==> src/rtl/card_pkg.sv <==
// card_pkg: state codes, money width and item price table shared by the session controller
package card_pkg;
    localparam int MONEY_W = 8;
    typedef enum logic [1:0] {
        ST_IDLE    = 2'b00,
        ST_HELLO   = 2'b01,
        ST_CONSUME = 2'b10,
        ST_SETTLE  = 2'b11
    } state_t;
    localparam logic [MONEY_W-1:0] PRICE_TABLE [4] = '{8'd2, 8'd5, 8'd10, 8'd20};
endpackage

==> src/rtl/card_session_ctrl_if.sv <==
// card_session_ctrl_if: card/key inputs and display-facing session outputs
interface card_session_ctrl_if;
    import card_pkg::*;
    logic               card_in;
    logic               key_add;
    logic [1:0]         price_sel;
    logic               key_ok;
    logic               key_cancel;
    logic [1:0]         state;
    logic [MONEY_W-1:0] cost;
    logic [MONEY_W-1:0] left;
    logic               press;
    logic               cancel_flag;
    logic               deny;
    modport master (
        output card_in, key_add, price_sel, key_ok, key_cancel,
        input  state, cost, left, press, cancel_flag, deny
    );
    modport slave (
        input  card_in, key_add, price_sel, key_ok, key_cancel,
        output state, cost, left, press, cancel_flag, deny
    );
endinterface

==> src/rtl/card_session_ctrl_key_edge.sv <==
// key_edge: registers N key levels and flags the cycle each one rises
module key_edge #(
    parameter int N = 1
) (
    input  logic         clk_N,
    input  logic         rst_n,
    input  logic [N-1:0] d,
    output logic [N-1:0] rise
);
    logic [N-1:0] q;
    // last cycle's key levels
    always_ff @(posedge clk_N or negedge rst_n)
        if (!rst_n) q <= '0;
        else        q <= d;
    assign rise = d & ~q;
endmodule

==> src/rtl/card_session_ctrl.sv <==
// card_session_ctrl: card session sequencer owning balance, dwell timer and purchase totals
module card_session_ctrl
    import card_pkg::*;
#(
    parameter int                 HELLO_TICKS  = 2000,
    parameter int                 SETTLE_TICKS = 4000,
    parameter logic [MONEY_W-1:0] INIT_BALANCE = 8'd200
) (
    input logic               clk_N,
    input logic               rst_n,
    card_session_ctrl_if.slave bus
);
    localparam int T_MAX = (HELLO_TICKS > SETTLE_TICKS) ? HELLO_TICKS : SETTLE_TICKS;
    localparam int TW    = $clog2(T_MAX + 1);
    localparam logic [TW-1:0] HELLO_LAST  = TW'(HELLO_TICKS - 1);
    localparam logic [TW-1:0] SETTLE_LAST = TW'(SETTLE_TICKS - 1);

    state_t             state, state_n;
    logic [TW-1:0]      timer, timer_n;
    logic [MONEY_W-1:0] cost, cost_n, left, left_n, bal, bal_n, price;
    logic               press, press_n, cancel_flag, cancel_n, deny, deny_n;
    logic               add_e, ok_e, cancel_e;

    key_edge #(.N(3)) u_keys (
        .clk_N (clk_N),
        .rst_n (rst_n),
        .d     ({bus.key_add, bus.key_ok, bus.key_cancel}),
        .rise  ({add_e, ok_e, cancel_e})
    );

    assign price = PRICE_TABLE[bus.price_sel];

    // session registers; reset discards any pending purchase and restores the opening balance
    always_ff @(posedge clk_N or negedge rst_n)
        if (!rst_n) begin
            state       <= ST_IDLE;
            timer       <= '0;
            cost        <= '0;
            left        <= '0;
            bal         <= INIT_BALANCE;
            press       <= 1'b0;
            cancel_flag <= 1'b0;
            deny        <= 1'b0;
        end else begin
            state       <= state_n;
            timer       <= timer_n;
            cost        <= cost_n;
            left        <= left_n;
            bal         <= bal_n;
            press       <= press_n;
            cancel_flag <= cancel_n;
            deny        <= deny_n;
        end

    // next session state; card removal or cancel outrank confirm, and any exit swallows a same-cycle add
    always_comb begin
        state_n  = state;
        timer_n  = timer;
        cost_n   = cost;
        left_n   = left;
        bal_n    = bal;
        press_n  = press;
        cancel_n = cancel_flag;
        deny_n   = 1'b0;
        case (state)
            ST_IDLE: begin
                cost_n = '0;
                left_n = '0;
                if (bus.card_in) begin
                    state_n = ST_HELLO;
                    timer_n = '0;
                    left_n  = bal;
                end
            end
            ST_HELLO: begin
                timer_n = timer + 1'b1;
                if (!bus.card_in) begin
                    state_n = ST_IDLE;
                    timer_n = '0;
                    left_n  = '0;
                end else if (timer == HELLO_LAST) begin
                    state_n = ST_CONSUME;
                    timer_n = '0;
                end
            end
            ST_CONSUME: begin
                if (!bus.card_in || cancel_e) begin
                    state_n  = ST_SETTLE;
                    timer_n  = '0;
                    cancel_n = 1'b1;
                end else if (ok_e) begin
                    state_n = ST_SETTLE;
                    timer_n = '0;
                    press_n = 1'b1;
                    bal_n   = left;
                end else if (add_e) begin
                    if (price <= left) begin
                        cost_n = cost + price;
                        left_n = left - price;
                    end else
                        deny_n = 1'b1;
                end
            end
            default: begin
                timer_n = (timer == SETTLE_LAST) ? timer : timer + 1'b1;
                if (timer == SETTLE_LAST && !bus.card_in) begin
                    state_n  = ST_IDLE;
                    timer_n  = '0;
                    cost_n   = '0;
                    left_n   = '0;
                    press_n  = 1'b0;
                    cancel_n = 1'b0;
                end
            end
        endcase
    end

    assign bus.state       = state;
    assign bus.cost        = cost;
    assign bus.left        = left;
    assign bus.press       = press;
    assign bus.cancel_flag = cancel_flag;
    assign bus.deny        = deny;
endmodule

==> src/flat_wrapper.sv <==
// flat-port wrapper written by rule: the top's interface ports become plain ports
module card_session_ctrl_flat import card_pkg::*;
#(
    parameter int                 HELLO_TICKS  = 2000,
    parameter int                 SETTLE_TICKS = 4000,
    parameter logic [MONEY_W-1:0] INIT_BALANCE = 8'd200
)
  (clk_N, rst_n, bus_card_in, bus_key_add, bus_price_sel, bus_key_ok, bus_key_cancel, bus_state, bus_cost, bus_left, bus_press, bus_cancel_flag, bus_deny);
  card_session_ctrl_if bus_i ();
  input logic clk_N;
  input logic rst_n;
  input wire logic [$bits(bus_i.card_in)-1:0] bus_card_in;
  input wire logic [$bits(bus_i.key_add)-1:0] bus_key_add;
  input wire logic [$bits(bus_i.price_sel)-1:0] bus_price_sel;
  input wire logic [$bits(bus_i.key_ok)-1:0] bus_key_ok;
  input wire logic [$bits(bus_i.key_cancel)-1:0] bus_key_cancel;
  output wire logic [$bits(bus_i.state)-1:0] bus_state;
  output wire logic [$bits(bus_i.cost)-1:0] bus_cost;
  output wire logic [$bits(bus_i.left)-1:0] bus_left;
  output wire logic [$bits(bus_i.press)-1:0] bus_press;
  output wire logic [$bits(bus_i.cancel_flag)-1:0] bus_cancel_flag;
  output wire logic [$bits(bus_i.deny)-1:0] bus_deny;
  assign bus_i.card_in = bus_card_in;
  assign bus_i.key_add = bus_key_add;
  assign bus_i.price_sel = bus_price_sel;
  assign bus_i.key_ok = bus_key_ok;
  assign bus_i.key_cancel = bus_key_cancel;
  assign bus_state = bus_i.state;
  assign bus_cost = bus_i.cost;
  assign bus_left = bus_i.left;
  assign bus_press = bus_i.press;
  assign bus_cancel_flag = bus_i.cancel_flag;
  assign bus_deny = bus_i.deny;
  card_session_ctrl #(.HELLO_TICKS(HELLO_TICKS), .SETTLE_TICKS(SETTLE_TICKS), .INIT_BALANCE(INIT_BALANCE)) u_core (.clk_N(clk_N), .rst_n(rst_n), .bus(bus_i));
endmodule
==> config.mk <==
export PLATFORM = ihp-sg13g2
export DESIGN_NAME = card_session_ctrl_flat
export DESIGN_NICKNAME = d
export VERILOG_FILES = /design/src/rtl/card_pkg.sv /design/src/rtl/card_session_ctrl_if.sv /design/src/rtl/card_session_ctrl_key_edge.sv /design/src/rtl/card_session_ctrl.sv /design/src/flat_wrapper.sv
export SDC_FILE = /design/constraint.sdc
export NUM_CORES = 1
export LEC_CHECK = 0
export BUFFER_PORTS_ARGS = -buffer_cell sg13g2_buf_2
export CAP_MARGIN = 25
export CORE_MARGIN = 18
export CORE_UTILIZATION = 59
export CTS_CLUSTER_SIZE = 4
export DETAILED_ROUTE_END_ITERATION = 10
export HOLD_SLACK_MARGIN = 0.05
export PLACE_DENSITY = 0.81
export SYNTH_ARGS = -nofsm -noshare
export SYNTH_HDL_FRONTEND = slang
export SYNTH_SLANG_ARGS = --single-unit
export TNS_END_PERCENT = 5
==> constraint.sdc <==
create_clock -name clk_N -period 1.5 [get_ports clk_N]
set_input_delay 0.15 -clock clk_N [delete_from_list [all_inputs] [get_ports clk_N]]
set_output_delay 0.15 -clock clk_N [all_outputs]
set_load 0.03 [all_outputs]
Word level (Yosys, flattened, before mapping). Index checks and enable logic that the tools add are counted.

Register bits after elaboration: 44. Input bits: 8. Word-level logic and storage cells: 92.

Add/subtract/negate cells: 3. Magnitude comparators: 2. Equal/unequal tests: 15. Muxes and demuxes: 42. Bitwise gates (word level): 6. Reductions and logical operators: 15.

Operators by type and width (count): 8-bit 2-to-1 mux (13); 12-bit 2-to-1 mux (7); 8-bit one-hot mux with 3 select lines (2); 12-bit one-hot mux with 3 select lines (1); 8-bit binary-select mux with 2-bit select (1); 12-bit by 1-bit adder with 12-bit output, second input constant (1); 12-bit by 11-bit equality test with 1-bit output, second input constant (1); 12-bit equality test, second input constant (1); 2-bit 2-to-1 mux (6); 2-bit inequality test, second input constant (6); 6-bit AND reduction (2); 1-bit 2-to-1 mux (9); 3-bit AND reduction (3); 8-bit adder (1); 8-bit <= comparator (1); 4-bit AND reduction (2); 8-bit subtractor (1); 3-bit by 2-bit inequality test with 1-bit output, second input constant (2); 2-bit one-hot mux with 3 select lines (1); 5-bit inequality test, second input constant (1); 2-bit by 1-bit inequality test with 1-bit output, second input constant (2); 1-bit one-hot mux with 2 select lines (2); 4-bit nonzero test (1); 3-bit bitwise AND (1); 13 further kinds (15).

Longest topological paths before layout.
Depth after elaboration: 10. Gate-level depth with buffers: 8. Depth with buffers taken out: 7.

Cells and area by module. From an unflattened synthesis, not the netlist that was laid out.

Cell total of the unflattened synthesis: 325. Area total of the unflattened synthesis: 4889.5 um^2.

By module, submodules not included: card_session_ctrl (instances 1, cells an instance 319, area each 4704.4 um^2, seq. area each 2008.5 um^2); key_edge (instances 1, cells an instance 6, area each 185.1 um^2, seq. area each 147.0 um^2).

Worst setup path after synthesis. OpenSTA, ideal clock, no wires.

Path type: flip-flop to flip-flop. Start point: reg u_core.left[3] (netlist: u_core.bus.left[3]). End point: reg u_core.left[6] (netlist: u_core.bus.left[6]). Library setup time: 126 ps. Arrival time: 1202 ps. Required time: 1374 ps. Path slack: 173 ps. Cell stages (with the launch flop): 9. Period minus slack after synthesis: 1327 ps. Path through: dfrbpq_1 > buf_2 > nor2b_1 > a221oi_1 > nor2_1 > a21oi_2 > nand2b_2 > o21ai_1 > nand3_1.

Cells in the longest elaborated chain, start to end: 6.

RTL lines: from (decl) (RTL line card_session_ctrl.sv:20) `logic [MONEY_W-1:0] cost, cost_n, left, left_n, bal, bal_n, price;`; from (signal assigned) (RTL line card_session_ctrl.sv:48) `left <= left_n;`; 8-bit subtractor (RTL line card_session_ctrl.sv:99) `left_n = left - price;`; 8-bit 2-to-1 mux (RTL line card_session_ctrl.sv:97) `if (price <= left) begin`; 8-bit 2-to-1 mux (RTL line card_session_ctrl.sv:96) `end else if (add_e) begin`; 8-bit 2-to-1 mux (RTL line card_session_ctrl.sv:91) `end else if (ok_e) begin`; 8-bit 2-to-1 mux (RTL line card_session_ctrl.sv:87) `if (!bus.card_in || cancel_e) begin`; 8-bit one-hot mux with 3 select lines (RTL line card_session_ctrl.sv:65) `case (state)`.

Parallel ways exist; a longest one is shown, timed or not. The select of a mux whose other input is x is not followed. A chain may end at the register's enable or synchronous reset.

Worst setup path after layout.
Start point: reg u_core.timer[2]. End point: reg u_core.cost[3] (netlist: u_core.bus.cost[3]).

Cells in the longest elaborated chain, start to end: 4.

RTL lines: from (decl) (RTL line card_session_ctrl.sv:19) `logic [TW-1:0] timer, timer_n;`; from (signal assigned) (RTL line card_session_ctrl.sv:46) `timer <= timer_n;`; 12-bit equality test (RTL line card_session_ctrl.sv:106) `if (timer == SETTLE_LAST && !bus.card_in) begin`; 1-bit logical AND (RTL line card_session_ctrl.sv:106); 3-bit nonzero test (no line); 6-bit AND reduction (no line); to (signal assigned) (RTL line card_session_ctrl.sv:47) `cost <= cost_n;`; to (decl) (RTL line card_session_ctrl.sv:20).

No other way between the ends.

==> summary.txt <==
Worst setup path
  – Critical Path Start Type: flop
  – Path depth of the worst reg2reg path: 8
  – CP bufs+invs: 1
  – Internal reg-to-reg setup slack: 0.09 ns
  – Delay-heaviest family, CP: simple AND/OR/NAND/NOR gates
  – Critical path depth: 8
  – Worst R2R Start: u_core.timer[2]
  – Crit path capture type: flop
  – Kind of critical path: flop to flop
  – Worst-path maximum fanout: 8
  – Crit path cell chain: and4_2 > and2_2 > nand3_1 > buf_2 > o21ai_1 > nand2b_2 > o21ai_1 > o21ai_1
  – Worst Path Required: 1.61 ns
  – CP most frequent cell: o21ai_1
  – Slowest CP cell: and4_2
  – Largest stage delay on the critical path: 0.23 ns
  – Worst Setup EP: u_core.bus.cost[3]
  – Arr. time, crit path: 1.52 ns
  – Worst R2R End: u_core.bus.cost[3]
  – CP startpoint: u_core.timer[2]

Drt
  – Vias per cell: 6.39
  – Post-DRT Antenna Nets: 0
  – Vias: 2448
  – DR iter-0 viols: 146
  – Metal4 Wirelength: 302 um
  – Routed wire length: 8.73 mm
  – Residual DRC count: 0
  – Metal3 Wirelength: 3.51 mm
  – First drt pass iteration count: 4
  – Wl on Metal2: 4.91 mm
  – Routed len/inst: 22.8 um

Global routing
  – First-pass GRT wire length: 14.1 mm
  – Total Routing Usage GR: 7.83%
  – Largest net degree at the start of global routing: 9
  – Antenna violations before repair: 0
  – Vias in the first global route: 2383
  – Global route overflow: 0

Logic synthesis
  – Sequential share of the synthesized area: 46.9%
  – Synth Register Bits: 44
  – Most used DFF post-synth: dfrbpq_1
  – Synth warn: 1
  – Mean Syn Cell Area: 14.8 um^2
  – Mapped Nets: 319
  – Syn Inst Count: 311
  – Synthesized cell area: 4600 um^2
  – Number of distinct library cells after synthesis: 33

Place
  – IO Port Bufs: 28
  – DP Worst Slack: 0.0647 ns
  – Routability congestion estimate: 0.461
  – Post-DP HPWL: 6.71 mm
  – Placed cell count: 361

CTS
  – Clock transition at path regs: 0.05 ns
  – Clock sinks: 44
  – CTS Root Cell: buf_4
  – TritonCTS clock tree: built
  – Worst skew pair latency: 0.23 ns
  – Total CTS buffers: 9
  – H-tree levels: 3
  – Bufs on Longest Clock Path: 2

Timing
  – Final setup violation count: 0
  – Final Cycle Share: 94.3%
  – Max frequency: 0.707 GHz
  – Pin slew with the least headroom to its limit: 0.278 ns
  – Final Max Slew Viols: 0
  – Worst slew margin: 88.9%
  – Final Critical Period: 1.41 ns
  – Max-fanout violation count: 0
  – Final worst setup slack: 0.0860 ns
  – Skew final: 0.00799 ns
  – Final Hold Violating Endpoints: 0

Power and ir drop
  – Total power: 3.60 mW
  – P_sw: 1.06 mW
  – Sw frac: 29.3%
  – Int Pwr: 2.55 mW
  – Worst VDD drop: 4.17 mV
  – Clock group share of total power: 13.7%
  – Leakage: 174 nW
  – Pwr Density: 687 nW/um^2
  – Combinational Power Share: 26.2%
  – Sequential share of power: 60.1%

Floorplan
  – Starting density of the core: 60.2%
  – I/O pins: 29
  – Die Ht: 124 um
  – Core Rows: 23
  – Die X: 124 um
  – Area of the core: 7640 um^2
  – Die area: 15400 um^2
  – N_taps: 0

Finish
  – Area growth syn-to-layout: 14.0%
  – Final Util: 68.7%
  – Filler cell count: 391
  – ANT cells: 0
  – Share of cells above drive strength 1: 13.8%
  – Nets: 389
  – Non-filler instance count after layout: 383

Min path
  – Hold/Removal Path Class: input port to async pin

Run status
  – Status: finished, final reports clean

Job
  – Max Cap Violations: 0
cell usage after synthesis (2+ instances only):
master	number	share of area, %
inv_1	16	1.9
and2_1	9	1.8
mux2_1	4	1.6
nand2b_1	8	1.6
nor3_1	9	1.8
a21oi_1	13	2.6
or2_1	3	0.59
o21ai_1	63	12
nor2_1	30	4.7
nand4_1	3	0.71
a221oi_1	3	0.95
nand2b_2	2	0.63
nand3b_1	2	0.55
nor2b_1	8	1.6
dfrbpq_1	44	47
nand3_1	12	2.4
buf_1	9	1.4
nor2_2	2	0.47
a21o_1	9	2.5
a22oi_1	14	3.3
nand2_1	34	5.4
a21oi_2	2	0.63
xnor2_1	2	0.63
placed cells by master (no fill, tap or decap), types with 3 or more instances in the layout:
| master | count |
|---|---|
| a21o_1 | 9 |
| a21oi_1 | 13 |
| a221oi_1 | 3 |
| a22oi_1 | 14 |
| and2_1 | 9 |
| buf_1 | 36 |
| buf_2 | 32 |
| buf_4 | 9 |
| dfrbpq_1 | 44 |
| inv_1 | 20 |
| mux2_1 | 4 |
| nand2_1 | 34 |
| nand2b_1 | 7 |
| nand2b_2 | 3 |
| nand3_1 | 12 |
| nand4_1 | 3 |
| nor2_1 | 30 |
| nor2b_1 | 7 |
| nor3_1 | 9 |
| o21ai_1 | 63 |
| or2_1 | 3 |
flip-flops by register name, indices dropped and copies added (netlist names):
signal and count:
u_core.bus.left 8, u_core.u_keys.q 3, u_core.bus.state 2, u_core.timer 12
u_core.bus.cost 8, u_core.bus.cancel_flag 1, u_core.bus.deny 1, u_core.bal 8
u_core.bus.press 1
power groups by stage:
stage,clock [mW],combinational (mW),sequential (mW)
floorplan,0,0.506,2.29
finish,0.493,0.946,2.17
global route,0.547,1.05,2.20
detailed placement,0,0.936,2.19
global placement,0,0.904,2.17
CTS,0.499,0.947,2.16
cell families (layout without fill, tap and decap cells):
kind of cell              count (synthesis)  count (layout)  synth area share (%)
and+or+nand+nor                         129             129                  24.2
muxes                                     4               4                  1.58
AOI/OAI and AO/OA                       104             104                  22.4
buffers and inverters                    28             100                  4.34
xor gates and xnor gates                  2               2                 0.631
DFF                                      44              44                  46.9
layout make-up:
type	instances	area, um^2	share of cell area (%)
Clock buffer	9	131	2.49
Timing Repair Buffer	71	597	11.4
Clock inverter	4	21.8	0.415
Inverter	16	87.1	1.66
Multi-Input combinational cell	239	2250	42.9
Sequential cell	44	2160	41.1
worst min-delay path by stage:
| stage | startpoint | to | slack [ns] |
|---|---|---|---|
| detailed placement | bus_key_add | u_core.u_keys.q[2] | 0.25 |
| CTS | rst_n | u_core.bus.state[0] | 0.13 |
| global route | rst_n | u_core.bus.state[0] | 0.12 |
| finish | rst_n | u_core.bus.state[0] | 0.13 |
| global placement | bus_key_add | u_core.u_keys.q[2] | 0.25 |
| floorplan | bus_key_cancel | u_core.u_keys.q[0] | 0.18 |
routing by layer:
metal	global-route usage (%)	share of wire (%)	up-vias
Metal1	-	-	1264
Metal2	21.5	56	1115
Metal3	11.2	40	69
Metal4	0	3.5	0
Metal5	0	0	-
timing repair:
item,in CTS,in global routing
hold buffers,3,0
resized for setup,0,4
setup buffers,0,6
endpoints found under the hold margin,3,0
endpoints found under the setup margin,0,16
through the flow:
stage          hold WS (ns)  area [um^2]  TNS, ns
2_1_floorplan         0.182         4600        0
3_3_place_gp          0.246         4990        0
3_5_place_dp          0.247         4990        0
4_1_cts               0.129         5190        0
5_1_grt               0.120         5240  -0.0465
6_report              0.131         5240        0
Power figures use the tool's default switching activity.
